File: src/rtl/seg7_pkg.sv
// Shared 7-segment definitions for the two-digit display decode path.
// Segment order: bit 6 = seg a ... bit 0 = seg g.
//   seg7_t       : one 7-segment code
//   SEG7_LUT     : digit -> code table
//   seg7_encode  : digit -> code (0 for digits above 9)
//   seg7_decode  : code -> {digit, valid}
//   dec_state_e  : delta decoder reference state
package seg7_pkg;

  typedef logic [6:0] seg7_t;

  typedef enum logic {EMPTY, TRACK} dec_state_e;

  // Descending range: the leftmost literal lands on index 9.
  localparam seg7_t SEG7_LUT [9:0] = '{
    7'h7B, 7'h7F, 7'h70, 7'h5F, 7'h5B, 7'h33, 7'h79, 7'h6D, 7'h30, 7'h7E
  };

  function automatic seg7_t seg7_encode(input logic [3:0] digit);
    seg7_t code;
    code = '0;
    for (int i = 0; i < 10; i++) begin
      if (digit == 4'(i)) code = SEG7_LUT[i];
    end
    return code;
  endfunction

  function automatic void seg7_decode(input seg7_t code, output logic [3:0] digit,
                                      output logic valid);
    digit = '0;
    valid = 1'b0;
    for (int i = 0; i < 10; i++) begin
      if (code == SEG7_LUT[i]) begin
        digit = 4'(i);
        valid = 1'b1;
      end
    end
  endfunction

endpackage

File: src/rtl/seg7_digit_decode.sv
// Combinational decode of one 7-segment code back to a BCD digit.
//   code  : 7-segment code, bit 6 = seg a ... bit 0 = seg g
//   digit : decoded digit 0..9 (0 when invalid)
//   valid : code is one of the ten legal patterns
module seg7_digit_decode
  import seg7_pkg::*;
(
  input  seg7_t      code,
  output logic [3:0] digit,
  output logic       valid
);

  always_comb begin
    digit = '0;
    valid = 1'b0;
    seg7_decode(code, digit, valid);
  end

endmodule

File: src/rtl/seg7_delta_decoder.sv
// Decodes a stream of two-digit 7-segment beats to a value 0..99 and recovers
// the per-step increment by differencing against the last good value.
//   clk, rst    : clock, synchronous active-high reset
//   s_valid/s_ready/s_data : input beat, s_data[1] tens code, s_data[0] units code
//   m_valid/m_ready        : output handshake (single register stage)
//   m_value     : decoded value (0 on invalid code)
//   m_delta     : recovered increment (0 whenever a flag is set)
//   m_first     : first good beat since reset
//   m_wrap      : value went down, accumulator wrapped
//   m_error     : invalid code or increment above 2^W-1
//   err_count   : saturating count of error beats
module seg7_delta_decoder
  import seg7_pkg::*;
#(
  parameter int unsigned W     = 3,
  parameter int unsigned CNT_W = 8
) (
  input  logic               clk,
  input  logic               rst,
  input  logic               s_valid,
  output logic               s_ready,
  input  logic [1:0][6:0]    s_data,
  output logic               m_valid,
  input  logic               m_ready,
  output logic [6:0]         m_value,
  output logic [W-1:0]       m_delta,
  output logic               m_first,
  output logic               m_wrap,
  output logic               m_error,
  output logic [CNT_W-1:0]   err_count
);

  // A 7-bit difference can never exceed 127, so wide W simply never errors.
  localparam int unsigned MaxDelta = (W >= 7) ? 127 : ((1 << W) - 1);

  logic [3:0] tens_digit, units_digit;
  logic       tens_ok, units_ok;

  seg7_digit_decode u_tens (
    .code  (s_data[1]),
    .digit (tens_digit),
    .valid (tens_ok)
  );

  seg7_digit_decode u_units (
    .code  (s_data[0]),
    .digit (units_digit),
    .valid (units_ok)
  );

  dec_state_e        state_q, state_d;
  logic [6:0]        prev_q, prev_d;
  logic [CNT_W-1:0]  err_count_q;
  logic              m_valid_q;
  logic [6:0]        m_value_q, value_d;
  logic [W-1:0]      m_delta_q, delta_d;
  logic              m_first_q, first_d;
  logic              m_wrap_q, wrap_d;
  logic              m_error_q, error_d;

  logic [6:0] value;
  logic [6:0] diff;
  logic       accept;

  assign value   = 7'(tens_digit) * 7'd10 + 7'(units_digit);
  assign diff    = value - prev_q;
  assign s_ready = !m_valid_q || m_ready;
  assign accept  = s_valid && s_ready;

  // Beat classification; checks are ordered so exactly one outcome applies.
  always_comb begin
    state_d = state_q;
    prev_d  = prev_q;
    value_d = value;
    delta_d = '0;
    first_d = 1'b0;
    wrap_d  = 1'b0;
    error_d = 1'b0;
    if (!(tens_ok && units_ok)) begin
      // Bad code: reference and state untouched so the next good beat still diffs.
      error_d = 1'b1;
      value_d = '0;
    end else if (state_q == EMPTY) begin
      first_d = 1'b1;
      prev_d  = value;
      state_d = TRACK;
    end else if (value < prev_q) begin
      wrap_d = 1'b1;
      prev_d = value;
    end else if (32'(diff) > MaxDelta) begin
      error_d = 1'b1;
      prev_d  = value;
    end else begin
      delta_d = W'(diff);
      prev_d  = value;
    end
  end

  always_ff @(posedge clk) begin
    if (rst) begin
      state_q     <= EMPTY;
      prev_q      <= '0;
      err_count_q <= '0;
      m_valid_q   <= 1'b0;
      m_value_q   <= '0;
      m_delta_q   <= '0;
      m_first_q   <= 1'b0;
      m_wrap_q    <= 1'b0;
      m_error_q   <= 1'b0;
    end else if (accept) begin
      state_q   <= state_d;
      prev_q    <= prev_d;
      m_valid_q <= 1'b1;
      m_value_q <= value_d;
      m_delta_q <= delta_d;
      m_first_q <= first_d;
      m_wrap_q  <= wrap_d;
      m_error_q <= error_d;
      if (error_d && (err_count_q != {CNT_W{1'b1}})) begin
        err_count_q <= err_count_q + 1'b1;
      end
    end else if (m_ready) begin
      m_valid_q <= 1'b0;
    end
  end

  assign m_valid   = m_valid_q;
  assign m_value   = m_value_q;
  assign m_delta   = m_delta_q;
  assign m_first   = m_first_q;
  assign m_wrap    = m_wrap_q;
  assign m_error   = m_error_q;
  assign err_count = err_count_q;

endmodule
File: config.mk
export PLATFORM = ihp-sg13g2
export DESIGN_NAME = seg7_delta_decoder
export DESIGN_NICKNAME = d
export VERILOG_FILES = /design/src/rtl/seg7_pkg.sv /design/src/rtl/seg7_digit_decode.sv /design/src/rtl/seg7_delta_decoder.sv
export SDC_FILE = /design/constraint.sdc
export NUM_CORES = 1
export LEC_CHECK = 0
export ABC_AREA = 0
export BUFFER_PORTS_ARGS = -buffer_cell sg13g2_buf_4
export CORE_MARGIN = 20
export CORE_UTILIZATION = 46
export CTS_CLUSTER_DIAMETER = 60
export CTS_CLUSTER_SIZE = 8
export DETAILED_ROUTE_END_ITERATION = 10
export GPL_TIMING_DRIVEN = 0
export HOLD_SLACK_MARGIN = 0.08
export PLACE_DENSITY = 0.71
export SYNTH_ARGS = -nofsm -noshare
export SYNTH_HDL_FRONTEND = slang
export SYNTH_HIERARCHICAL = 1
export SYNTH_SLANG_ARGS = --single-unit
File: constraint.sdc
create_clock -name clk -period 7.4 [get_ports clk]
set_clock_uncertainty 0.2 [all_clocks]
set_input_delay 1.85 -clock clk [delete_from_list [all_inputs] [get_ports clk]]
set_output_delay 1.85 -clock clk [all_outputs]
set_load 0.005 [all_outputs]
# Word level (Yosys, flattened, before mapping)
# Index checks and enable logic that the tools add are counted.
dict set report totals {
  output_inout_bits 23
  reg_bits 30
}
dict set report op_classes {
  n_mux 54
  magnitude_cmp 2
  reduce_logical 8
  n_eq_ne 21
  n_mul 1
  add_sub_neg 3
}
# operator count
set op_table {}
lappend op_table {{$eq 7x7->1 const B} 16}
lappend op_table {{$mux 3} 12}
lappend op_table {{$mux 1} 33}
lappend op_table {{$eq 7x6->1 const B} 4}
lappend op_table {{$mux 4} 4}
lappend op_table {{$add 8x1->8 const B} 1}
lappend op_table {{$mux 2} 4}
lappend op_table {{$ne 8x8->1 const B} 1}
lappend op_table {{$add 7x4->7} 1}
lappend op_table {{$gt 7x3->1 const B} 1}
lappend op_table {{$lt 7x7->1} 1}
lappend op_table {{$mux 7} 1}
lappend op_table {{$sub 7x7->7} 1}
lappend op_table {{$mul 4x3->6 const B} 1}
lappend op_table {{$reduce_and 2->1} 2}
lappend op_table {{$logic_and 1x1->1} 3}
lappend op_table {{$reduce_bool 2->1} 1}
lappend op_table {{$logic_not 1->1} 1}
lappend op_table {{$logic_or 1x1->1} 1}

# Longest topological paths before layout
# Gate-level depths: netlist of the first run.
dict set report depth {
  word_depth 20
  ltp_mapped 18
  depth_no_buf 15
}

# By module
# Netlist of the first run, hierarchy kept.
# mod seq_area_each_um2 cells_each n_inst area_per_inst_um2
set modules_own_cells {}
lappend modules_own_cells {seg7_delta_decoder 1469.7 252 1 3648.6}
lappend modules_own_cells {seg7_digit_decode 0.0 36 2 355.5}

# Worst setup path after synthesis of the first run
# No wires, ideal clock.
dict set report synth_timing {
  path_type {input to register}
  from {input s_data[3] (netlist name)}
  to {register m_delta_q[1], in the netlist m_delta[1]}
  stages 16
  t_arrival_ns 4.048
  required_ns 7.073
  setup_time_ns 0.127
  slack_ns 3.025
  n_path_buf 1
  cell_sequence {and2_2 -> and4_1 -> inv_2 -> o21ai_1 -> buf_16 -> a21oi_1 -> or2_1 -> a22oi_1 -> a22oi_1 -> or3_1 -> a221oi_1 -> nor2_1 -> o21ai_1 -> mux2_1 -> or4_1 -> o21ai_1}
}
dict set report synth_via {
  word_cells_on_any_way 38
  classes_between {2 x add/sub; 2 x order compare; 10 x eq/ne; 23 x mux; 1 x reduce/logical}
}
# element line
set synth_rtl {}
lappend synth_rtl {{start: declaration} seg7_delta_decoder.sv:22} ;# input logic [1:0][6:0] s_data,
lappend synth_rtl {{$eq 7x6->1} seg7_pkg.sv:33} ;# if (code == SEG7_LUT[i]) begin
lappend synth_rtl {{$mux 3 (4 in series)} seg7_pkg.sv:33}
lappend synth_rtl {{$mux 4} seg7_pkg.sv:33}
lappend synth_rtl {{$mux 4 *} seg7_pkg.sv:33}
lappend synth_rtl {{via units_digit[2]} seg7_delta_decoder.sv:36} ;# logic [3:0] tens_digit, units_digit;
lappend synth_rtl {{$add 7x4->7 *} seg7_delta_decoder.sv:65} ;# assign value = 7'(tens_digit) * 7'd10 + 7'(units_digit);
lappend synth_rtl {{$sub 7x7->7} seg7_delta_decoder.sv:66} ;# assign diff = value - prev_q;
lappend synth_rtl {{$gt 7x3->1} seg7_delta_decoder.sv:90} ;# end else if (32'(diff) > MaxDelta) begin
lappend synth_rtl {{$mux 3} seg7_delta_decoder.sv:90}
lappend synth_rtl {{$mux 3 *} seg7_delta_decoder.sv:87} ;# end else if (value < prev_q) begin
lappend synth_rtl {{$mux 3 *} seg7_delta_decoder.sv:83} ;# end else if (state_q == EMPTY) begin
lappend synth_rtl {{$mux 3 *} seg7_delta_decoder.sv:79} ;# if (!(tens_ok && units_ok)) begin
lappend synth_rtl {{end signal: assignment} seg7_delta_decoder.sv:115} ;# m_delta_q <= delta_d;
lappend synth_rtl {{end: declaration} seg7_delta_decoder.sv:56} ;# logic [W-1:0] m_delta_q, delta_d;
# Mark *: on every way through the listed nets, which the timed path passes. The rest lies on a longest branch.
# A chain may end at the register's enable or synchronous reset.

# Worst setup path in the final report of the first run
dict set report layout_timing {
  from {input s_data[8] (netlist name)}
  to {register m_delta_q[1], in the netlist m_delta[1]}
}
dict set report layout_via {
  word_cells_on_any_way 39
  classes_between {2 x add/sub; 1 x mul; 2 x order compare; 10 x eq/ne; 23 x mux; 1 x reduce/logical}
}
# element line
set layout_rtl {}
lappend layout_rtl {{$eq 7x7->1} seg7_pkg.sv:33}
lappend layout_rtl {{$mux 2 (2 in series)} seg7_pkg.sv:33}
lappend layout_rtl {{$mux 3 (4 in series)} seg7_pkg.sv:33}
lappend layout_rtl {{$mux 4} seg7_pkg.sv:33}
lappend layout_rtl {{$mux 4 *} seg7_pkg.sv:33}
lappend layout_rtl {{via tens_digit[1]} seg7_delta_decoder.sv:36}
lappend layout_rtl {{$mul 4x3->6 *} seg7_delta_decoder.sv:65}
lappend layout_rtl {{$add 7x4->7 *} seg7_delta_decoder.sv:65}
lappend layout_rtl {{$sub 7x7->7} seg7_delta_decoder.sv:66}
lappend layout_rtl {{$gt 7x3->1} seg7_delta_decoder.sv:90}
lappend layout_rtl {{$mux 3} seg7_delta_decoder.sv:90}
lappend layout_rtl {{$mux 3 *} seg7_delta_decoder.sv:87}
lappend layout_rtl {{$mux 3 *} seg7_delta_decoder.sv:83}
lappend layout_rtl {{$mux 3 *} seg7_delta_decoder.sv:79}
# Marked as above.

==> results of run 1 <==
-- logic make-up (layout without fill, tap and decap cells) --
family | count (synthesis) | count (layout)
AOI/OAI and AO/OA | 87 | 87
buffers and inverters | 32 | 94
xor gates and xnor gates | 18 | 18
muxes | 6 | 6
and+or+nand+nor | 150 | 150
DFF | 30 | 30
other | 1 | 30
-- flip-flops by register name (all words and copies together) (netlist names) --
register / flops
state_q: 1
m_first: 1
m_value: 7
prev_q: 7
m_delta: 3
m_wrap: 1
err_count: 8
m_error: 1
m_valid: 1
-- cell type report --
class,instances,share of cell area (%)
sequential,30,27.4
timing repair buffer,51,12.1
inverter,19,2.00
buffer,13,3.69
clock inverter,2,0.203
tie,30,4.06
clock buffer,9,2.44
multi-input combinational,261,48.1
-- how the worst max path moves through the flow --
stage | slack [ps] | end | startpoint | depth (start not counted)
6_report | 2360 | m_delta[1]$_SDFFE_PP0P_ | s_data[8] | 19
5_1_grt | 2120 | m_delta[1]$_SDFFE_PP0P_ | s_data[8] | 19
4_1_cts | 2420 | m_delta[1]$_SDFFE_PP0P_ | s_data[8] | 19
3_5_place_dp | 2220 | m_delta[1]$_SDFFE_PP0P_ | s_data[8] | 19
3_3_place_gp | 2580 | m_delta[1]$_SDFFE_PP0P_ | s_data[2] | 16
2_1_floorplan | 3020 | m_delta[1]$_SDFFE_PP0P_ | s_data[3] | 16
-- cells in the mapped netlist, types with 3 or more instances --
master / number / area, µm²
nor2b_1: 6 / 54.4
nand4_1: 6 / 65.3
and2_1: 7 / 63.5
xor2_1: 5 / 72.6
buf_8: 3 / 70.8
nand2b_1: 9 / 81.6
a21oi_1: 39 / 354
nor3_1: 11 / 99.8
nor2_1: 31 / 225
and4_1: 4 / 58.1
and3_1: 5 / 63.5
a221oi_1: 3 / 43.5
inv_1: 17 / 92.5
or2_1: 8 / 72.6
and2_2: 3 / 32.7
xnor2_1: 13 / 189
buf_1: 6 / 43.5
nor3_2: 4 / 65.3
mux2_1: 6 / 109
a22oi_1: 11 / 119
dfrbpq_1: 30 / 1470
o21ai_1: 31 / 281
nand3_1: 8 / 72.6
nand2_1: 36 / 261
nand3b_1: 8 / 102
-- critical path, delay by kind of cell --
family,cells,cell delay (ps)
multiplexers,1,190
AND/OR/NAND/NOR,7,1220
buffers and inverters,4,580
AO/OA/AOI/OAI,7,1080
-- power groups by stage --
stage                     clock network (µW)  registers, µW  logic, µW
after detailed placement                   0            225       34.4
after floorplan                            0            224       20.2
after CTS                               85.7            222       34.5
final                                   83.5            222       34.8
after global placement                     0            224       32.6
after global routing                    91.8            222       38.6
-- metal layers --
layer / track usage (%) / vias up / share of wire (%)
Metal4: 0 / 0 / 0.75
Metal1: - / 1298 / -
Metal3: 9.49 / 16 / 42
Metal5: 0 / - / 0
Metal2: 16.8 / 1070 / 57
-- per-stage QoR --
stage          setup WS (ps)  util [%]  std cells
2_1_floorplan           3020         -        353
3_3_place_gp            2580      55.9        391
3_5_place_dp            2220      56.9        404
4_1_cts                 2420      58.5        415
5_1_grt                 2120      58.5        415
6_report                2360      58.5        415
==> metrics.md, run 1 <==
| Metric | Value |
|---|---|
| Hold WC Path Type | reg -> reg |
| Multiplexer area fraction after synthesis | 2.50% |
| F_max | 198 MHz |
| Slew Limit Headroom | 84.2% |
| Antenna diodes | 0 |
| Worst hold endpoint | m_delta[0]$_SDFFE_PP0P_ |
| GRT Total Usage | 6.33% |
| Sequential share of power | 65.2% |
| Clock sinks | 30 |
| Number of DRC markers in iteration 0 | 131 |
| Power Internal | 283 µW |
| Leak | 0.262 µW |
| Worst-path clk slew | 40 ps |
| Slowest cell on crit path | nor3_1 |
| FF-to-FF setup slack | 5010 ps |
| P per Cell Area | 63.6 mW/mm² |
| Wire per inst | 20.3 µm |
| Drt drc | 0 |
| Largest family of logic cells by synthesized area | simple AND/OR/NAND/NOR gates |
| Port Buffers | 38 |
| Final max-slew violation count | 0 |
| Routed wl Metal3 | 3.57 mm |
| Register area share after synthesis | 33.7% |
| Clock Latency Late Sink | 220 ps |
| Sequential cell area | 0.00147 mm² |
| Cts repair resizes | 0 |
| CTS tree | built |
| Hold WS | 92.7 ps |
| Pre-antenna DRT Iters | 4 |
| Yosys warning count | 5 |
| Comb pwr share | 10.2% |
| Cells on worst reg2reg path | 11 |
| Synth Flop Type | dfrbpq_1 |
| Commonest non-fill, non-tap cell in the layout | buf_4 |
| Routed wire length | 8.41 mm |
| Final #Nets | 433 |
| Crit path max fanout | 8 |
| Simple-gate share of the synthesized area | 31.4% |
| Hold depth | 2 |
| Cts bufs inserted | 9 |
| WP data required | 7290 ps |
| Gr ovfl total | 0 |
| Period Utilization, post-route | 68.1% |
| Buffer count from post-CTS setup fixing | 0 |
| Multi-input logic area | 0.00258 mm² |
| Most frequent cells in the layout | 49 x buf_4, 39 x a21oi_1, 36 x nand2_1 |
| DP Area | 0.00522 mm² |
| Initial antenna violation count | 0 |
| Via count | 2384 |
| Fin area | 0.00536 mm² |
| DR vias/cell | 5.74 |
| Startpoint types | primary input |
| Compound-cell area share of the yosys netlist | 19.2% |
| Max IR drop VDD | 0.794 mV |
| Final worst path period need | 5040 ps |
| Switching pwr | 57.7 µW |
| Yosys reg bits | 30 |
| # fillers | 534 |
| Syn Inst Count | 324 |
| Chip Width | 137 µm |
| Clk root buf | buf_4 |
| RSZ-0062 raised after global routing | false |
| Detail Route Antenna Nets | 0 |
| CTS H-tree lvls | 3 |
| Fraction of layout cells with a size suffix above 1 | 15.7% |
| Metal4 WL | 63 µm |
| Switching part of the total | 16.9% |
| Xor and xnor area share after synthesis | 5.99% |
| Core box area | 0.00916 mm² |
| Worst Hold Launch | m_delta[0]$_SDFFE_PP0P_ |
| Reg2reg end | m_delta[1]$_SDFFE_PP0P_ |
| Initial core utilization | 47.6% |
| Setup TNS | 0 ps |
| Mapped Area | 0.00436 mm² |
| Status | complete, no violations |
| Synth unique cells | 36 |
| Crit path DAT | 4930 ps |
| Die footprint | 0.0189 mm² |
| Avg Inst Size Synth | 13.5 µm² |
| Die span in y | 137 µm |
| Final-report setup violation count | 0 |
| Post-DP HPWL | 6.85 mm |
| Max-fanout violation count | 0 |
| Clock Path Buffers | 2 |
| DRT Metal2 WL | 4.77 mm |
| Placer Congestion | 0.517 |
| IO Count | 41 |
| Tap cells | 0 |
| CTS Hold Buffers Added | 0 |
| Reg-to-reg startpoint | prev_q[0]$_SDFFE_PP0P_ |
| Clk pwr share | 24.5% |
| First-pass GRT wire length | 14.1 mm |
| Row count | 25 |
| Slew @ Worst Pin | 397 ps |
| CP endpoint kind | flop |
| Cell Chain, Critical Path | buf_8 > buf_1 > nand3b_1 > o21ai_1 > a22oi_1 > nor3_1 > buf_4 > buf_1 > nand3b_1 > and2_1 > a22oi_1 > a22oi_1 > or3_1 > a221oi_1 > nor2_1 > o21ai_1 > mux2_1 > or4_1 > o21ai_1 |
| Max capacitance violation total | 0 |
| Hold Vio Cnt, Final | 0 |
| Area Overhead vs Synth | 22.9% |
| Maximum number of pins on one net before global-route repair | 9 |
| Path type of the worst setup path | in -> reg |
| Vias in the first global route | 2342 |
| Post-layout power | 341 µW |
| Critical Path Max Stage Delay | 280 ps |
No activity file was read; power rests on OpenSTA's default activity.
==> run 2: changes to the inputs <==
--- a/config.mk
+++ b/config.mk
@@ -5,7 +5,7 @@
 export SDC_FILE = /design/constraint.sdc
 export NUM_CORES = 1
 export LEC_CHECK = 0
-export ABC_AREA = 0
+export ABC_AREA = 1
 export BUFFER_PORTS_ARGS = -buffer_cell sg13g2_buf_4
 export CORE_MARGIN = 20
 export CORE_UTILIZATION = 46
==> constraint.sdc (replaced) <==
create_clock -name clk -period 4.7 [get_ports clk]
set_clock_uncertainty 0.2 [all_clocks]
set_input_delay 1.175 -clock clk [delete_from_list [all_inputs] [get_ports clk]]
set_output_delay 1.175 -clock clk [all_outputs]
set_load 0.005 [all_outputs]
==> metrics.md, run 2 <==
| Metric | Value |
|---|---|
| Row count | 24 (-4.0%) |
| Area Overhead vs Synth | 24.3% |
| Drt drc | 0 (unchanged) |
| Wire per inst | 17.8 µm (-12%) |
| Die footprint | 0.0179 mm² (-5.3%) |
| RSZ-0062 raised after global routing | false |
| Port Buffers | 40 (+5.3%) |
| Clock Path Buffers | 2 (unchanged) |
| Crit path DAT | 3400 ps (-1530 ps) |
| Critical Path Max Stage Delay | 170 ps (-110 ps) |
| FF-to-FF setup slack | 2660 ps (-2350 ps) |
| Most frequent cells after synthesis | 85 x nand2_1, 42 x nor2_1, 30 x dfrbpq_1 |
| IO Count | 41 (unchanged) |
| CTS tree | built |
| Routed wire length | 7.46 mm (-11%) |
| Setup TNS | 0 ps (unchanged) |
| Yosys warning count | 5 (unchanged) |
| Pre-antenna DRT Iters | 4 (unchanged) |
| Status | complete, no violations |
| Buf+Inv Stages, Crit Path | 2 (-2) |
| Chip Width | 134 µm (-2.7%) |
| P per Cell Area | 109 mW/mm² (+71%) |
| Slew Limit Headroom | 88.8% (+4.6 points) |
| Cell family with most CP delay | simple AND/OR/NAND/NOR gates |
| Share of the synthesized area in the top cell type | 36.4% (+2.7 points) |
| Cts repair resizes | 0 (unchanged) |
| Synth Flop Type | dfrbpq_1 |
| Mapped Area | 0.00404 mm² (-7.4%) |
| Slew @ Worst Pin | 281 ps (-116 ps) |
| GRT Total Usage | 6.18% (-0.16 points) |
| Startpoint types | primary input |
| Worst-path clk slew | 30 ps (about the same) |
| Post-synth top area cell | dfrbpq_1 |
| Final worst path period need | 3500 ps |
| Max capacitance violation total | 0 (unchanged) |
| Core box area | 0.00845 mm² (-7.8%) |
| Post-Layout Cell Count | 418 (+0.72%) |
| Commonest non-fill, non-tap cell in the layout | nand2_1 |
| Placed Instances | 407 (+0.74%) |
| Most frequent cells in the layout | 85 x nand2_1, 49 x buf_4, 42 x nor2_1 |
| Die span in y | 134 µm (-2.7%) |
| Placer Congestion | 0.497 (-3.9%) |
| Antenna diodes | 0 (unchanged) |
| CTS H-tree lvls | 3 (unchanged) |
| Tap cells | 0 (unchanged) |
| Yosys reg bits | 30 (unchanged) |
| Gr ovfl total | 0 (unchanged) |
| Cts bufs inserted | 9 (unchanged) |
| Detail Route Antenna Nets | 0 (unchanged) |
| Initial antenna violation count | 0 (unchanged) |
| Metal4 WL | 97 µm (+54%) |
| First-pass GRT wire length | 12.5 mm (-11%) |
| Buffer count from post-CTS setup fixing | 0 (unchanged) |
| Crit path max fanout | 8 (unchanged) |
| Final-report setup violation count | 0 (unchanged) |
| Fraction of layout cells with a size suffix above 1 | 19.6% (+4.0 points) |
| Number of DRC markers in iteration 0 | 141 (+7.6%) |
| Register area share after synthesis | 36.4% (+2.7 points) |
| Path type of the worst setup path | in -> reg |
| F_max | 285 MHz |
| CTS Hold Buffers Added | 0 (unchanged) |
| Largest cells by area after synthesis | dfrbpq_1 36%, nand2_1 15%, nor2_1 7.5% |
| CP endpoint kind | flop |
| Hold WC Path Type | reg -> reg |
| Max IR drop VDD | 1.75 mV (+120%) |
| Vias in the first global route | 2253 (-3.8%) |
| Synth unique cells | 23 (-36%) |
| WP data required | 4590 ps (-2700 ps) |
| Clk root buf | buf_4 |
| Clock sinks | 30 (unchanged) |
| Count leader, synth | nand2_1 |
| Initial core utilization | 47.8% (+0.23 points) |
| Final #Nets | 436 (+0.69%) |
| Slowest cell on crit path | xor2_1 |
| Hold Vio Cnt, Final | 0 (unchanged) |
| Routed wl Metal3 | 3.26 mm (-8.7%) |
| Post-layout power | 546 µW (+60%) |
| Max-fanout violation count | 0 (unchanged) |
| Avg Inst Size Synth | 12.2 µm² (-9.3%) |
| DRT Metal2 WL | 4.10 mm (-14%) |
| Via count | 2153 (-9.7%) |
| Cell Chain, Critical Path | buf_4 > nand2_2 > nor2b_2 > nand3_1 > nand2_2 > nand2b_1 > nand2_1 > o21ai_1 > nand2_1 > nand2_1 > xor2_1 > nand2b_1 > nand3_1 > nand3_1 > nand3_1 > nand2_2 > buf_1 > nand2_2 > nor2_2 > nor2_1 > nor2_1 |
| Max reg flops | 8 (unchanged) |
| Syn Inst Count | 331 (+2.2%) |
| Clock Latency Late Sink | 220 ps (about the same) |
| Maximum number of pins on one net before global-route repair | 9 (unchanged) |
| Period Utilization, post-route | 74.5% |
| DR vias/cell | 5.15 (-10%) |
| Final max-slew violation count | 0 (unchanged) |
| Post-DP HPWL | 6.26 mm (-8.6%) |
| Leak | 0.232 µW (-12%) |
[run 2: changes by cell type after synthesis, moves of 12 or more]
cell     previous run  this run
nand2_2             0        12
o21ai_1            31         5
nand3_1             8        25
nand2_1            36        85
nor2_2              0        12
a21oi_1            39        26
[run 2: layer usage]
layer	share of wire, %	GRT usage (%)	vias to the layer above
Metal5	0	0	-
Metal2	55	15.7	917
Metal3	44	9.79	20
Metal1	-	-	1216
Metal4	1.3	0	0
[run 2: worst paths after layout]
path	from	endpoint	depth (start not counted)
worst max-delay path	s_data[4]	err_count[6]$_SDFFE_PP0P_	21
worst min-delay path	m_value[4]$_SDFFE_PP0P_	m_value[4]$_SDFFE_PP0P_	2
worst max register to register	prev_q[0]$_SDFFE_PP0P_	err_count[6]$_SDFFE_PP0P_	14
worst min register to register	m_value[4]$_SDFFE_PP0P_	m_value[4]$_SDFFE_PP0P_	2
[run 2: layout make-up]
class / instances / area, µm²
Fill cell: 505 / 3430
Clock inverter: 2 / 10.9
Tie cell: 30 / 218
Timing Repair Buffer: 47 / 631
Multi-Input combinational cell: 269 / 2380
Inverter: 28 / 160
Buffer: 3 / 21.8
Sequential cell: 30 / 1470
Clock buffer: 9 / 131
[run 2: power breakdown]
group,switching (µW),total [µW],internal [µW]
Combinational,30.9,58.5,27.5
Sequential,3.30,356,352
Clock,60.7,132,71.1
[run 2: cell families after synthesis]
kind of cell    share of synthesized area (%)
xor+xnor                                 5.75
other cells                             0.180
simple gates                             46.0
compound gates                           7.23
buf+inv                                  4.49
flops                                    36.4
[run 2: worst register-to-register path, stage by stage, from the launching register on]
cell	delay, ps
dfrbpq_1	190
nand2b_1	60
a21oi_1	100
o21ai_1	170
a21oi_1	160
nand2_2	60
nand3_1	130
nand3_1	80
nand3_1	140
nand2_2	70
buf_1	170
nand2_2	100
nor2_2	130
nor2_1	60
nor2_1	70
[run 2: metrics by stage]
stage               hold WS (ps)  util [%]  cell area (µm²)  setup WS, ps
floorplan                   83.4         -             4250          1540
global placement            92.9      57.2             4830          1110
detailed placement          97.7      57.8             4880           963
CTS                          110      59.5             5020          1190
global route                 130      59.5             5020           879
finish                       105      59.5             5020          1200
==> run 3: changes to the inputs <==
--- a/config.mk
+++ b/config.mk
@@ -5,7 +5,7 @@
 export SDC_FILE = /design/constraint.sdc
 export NUM_CORES = 1
 export LEC_CHECK = 0
-export ABC_AREA = 1
+export ABC_AREA = 0
 export BUFFER_PORTS_ARGS = -buffer_cell sg13g2_buf_4
 export CORE_MARGIN = 20
 export CORE_UTILIZATION = 46
==> constraint.sdc (replaced) <==
create_clock -name clk -period 3.3 [get_ports clk]
set_clock_uncertainty 0.2 [all_clocks]
set_input_delay 0.825 -clock clk [delete_from_list [all_inputs] [get_ports clk]]
set_output_delay 0.825 -clock clk [all_outputs]
set_load 0.005 [all_outputs]
==> metrics.md, run 3 (same netlist as run 1, synthesis figures left out) <==
| Metric | Value |
|---|---|
| Routed wl Metal3 | 3.80 mm (+17%) |
| WP data required | 3190 ps (-1400 ps) |
| Drt drc | 0 (unchanged) |
| RSZ-0062 raised after global routing | true |
| Post-DP HPWL | 6.72 mm (+7.3%) |
| Clk root buf | buf_4 |
| # fillers | 488 (-3.4%) |
| Max capacitance violation total | 0 (unchanged) |
| Clock Path Buffers | 2 (unchanged) |
| CTS H-tree lvls | 3 (unchanged) |
| Hold Vio Cnt, Final | 0 (unchanged) |
| Chip Width | 137 µm (+2.7%) |
| Tap cells | 0 (unchanged) |
| Max reg flops | 8 (unchanged) |
| P per Cell Area | 132 mW/mm² (+21%) |
| Period Utilization, post-route | 103% |
| Hold WC Path Type | reg -> reg |
| Final Util | 64.5% (+5.1 points) |
| Final WS setup | -97.0 ps (-1290 ps) |
| Final-report setup violation count | 11 (+11) |
| Max IR drop VDD | 1.41 mV (-19%) |
| Max-fanout violation count | 0 (unchanged) |
| DP Area | 0.00524 mm² (+7.4%) |
| Violated checks | setup timing |
| Cts bufs inserted | 9 (unchanged) |
| Startpoint types | primary input |
| Post-layout power | 780 µW (+43%) |
| Commonest non-fill, non-tap cell in the layout | buf_1 |
| Antenna diodes | 0 (unchanged) |
| Pre-antenna DRT Iters | 4 (unchanged) |
| Die span in y | 137 µm (+2.7%) |
| CTS tree | built |
| Detail Route Antenna Nets | 0 (unchanged) |
| Final worst path period need | 3400 ps |
| Final #Nets | 485 (+11%) |
| Crit path DAT | 3280 ps (-120 ps) |
| Status | finished with violations |
| GRT Total Usage | 6.66% (+0.48 points) |
| Uppermost layer routed | Metal5 |
| Core box area | 0.00916 mm² (+8.5%) |
| Area Overhead vs Synth | 35.6% |
| CTS Hold Buffers Added | 0 (unchanged) |
| Most frequent cells in the layout | 56 x buf_1, 51 x buf_4, 35 x nand2_1, 35 x a21oi_1, 31 x o21ai_1 |
| Placer Congestion | 0.507 (+2.1%) |
| Fraction of layout cells with a size suffix above 1 | 19.9% (+0.30 points) |
| Initial core utilization | 47.6% (-0.23 points) |
| CP endpoint kind | flop |
| Setup TNS | -618 ps (-618 ps) |
| F_max | 294 MHz |
| Clock Latency Late Sink | 220 ps (about the same) |
| Hold WS | 91.1 ps (-13.9 ps) |
| Metal4 WL | 468 µm (+380%) |
| Maximum number of pins on one net before global-route repair | 9 (unchanged) |
| Slew Limit Headroom | 87.1% (-1.7 points) |
| Crit path max fanout | 8 (unchanged) |
| Initial antenna violation count | 0 (unchanged) |
| Leak | 0.240 µW (+3.5%) |
| Wire per inst | 20.2 µm (+13%) |
| Routed wire length | 9.42 mm (+26%) |
| Vias in the first global route | 2445 (+8.5%) |
| Die footprint | 0.0189 mm² (+5.5%) |
| Slew @ Worst Pin | 324 ps (+43.3 ps) |
| Row count | 25 (+4.2%) |
| Via count | 2649 (+23%) |
| Path type of the worst setup path | in -> reg |
| Number of DRC markers in iteration 0 | 192 (+36%) |
| DR vias/cell | 5.67 (+10%) |
| Final max-slew violation count | 0 (unchanged) |
| DRT Metal2 WL | 5.13 mm (+25%) |
| FF-to-FF setup slack | 1080 ps (-1580 ps) |
| Clock sinks | 30 (unchanged) |
| First-pass GRT wire length | 14.7 mm (+17%) |
| Port Buffers | 38 (-5.0%) |
| Gr ovfl total | 0 (unchanged) |
| Fin area | 0.00591 mm² (+18%) |
| Worst-path clk slew | 40 ps (about the same) |
| IO Count | 41 (unchanged) |
run 3: stage by stage:
step,worst slack [ps],instances
after floorplan,-39.5,353
after global placement,-430,391
after detailed placement,-765,404
after CTS,2.25,445
after global routing,-278,467
final,-97.0,467
run 3: layout make-up:
cell class / count / area, µm² / area share, %
Inverter: 19 / 107 / 1.81
Sequential cell: 30 / 1470 / 24.9
Clock buffer: 9 / 131 / 2.21
Clock inverter: 2 / 10.9 / 0.184
Timing Repair Buffer: 105 / 1180 / 20.0
Buffer: 11 / 152 / 2.58
Multi-Input combinational cell: 261 / 2640 / 44.7
Tie cell: 30 / 218 / 3.68
run 3: critical path: stages:
cell	delay, ps
buf_8	50
buf_2	110
nand3b_1	100
o21ai_1	70
a22oi_1	130
nor3_2	140
buf_8	110
buf_1	80
nand2_1	100
xnor2_1	160
a22oi_1	130
a22oi_1	80
or3_1	180
a221oi_1	160
buf_2	130
nor2_2	50
o21ai_1	130
mux2_1	190
or4_1	240
o21ai_1	110
run 3: layer usage:
metal   global-route usage [%]  vias up
Metal1                       -     1409
Metal2                    18.1     1155
Metal3                    9.60       83
Metal4                       0        2
Metal5                       0        -
run 3: final timing paths:
check                                             start                 endpoint  cells after the start
worst max register to register   prev_q[0]$_SDFFE_PP0P_  m_delta[0]$_SDFFE_PP0P_                     12
worst min-delay path            m_delta[2]$_SDFFE_PP0P_  m_delta[2]$_SDFFE_PP0P_                      2
worst max-delay path                          s_data[1]  m_delta[0]$_SDFFE_PP0P_                     20
worst min register to register  m_delta[2]$_SDFFE_PP0P_  m_delta[2]$_SDFFE_PP0P_                      2
run 3: power by group:
part,internal (µW),switching [µW]
Clock,101,85.9
Sequential,496,2.37
Combinational,47.5,46.5
run 3: what timing repair did:
item,CTS,global route
pin swaps,19,28
endpoints found under the setup margin,13,13
setup buffers,31,24
gates resized for setup,16,18
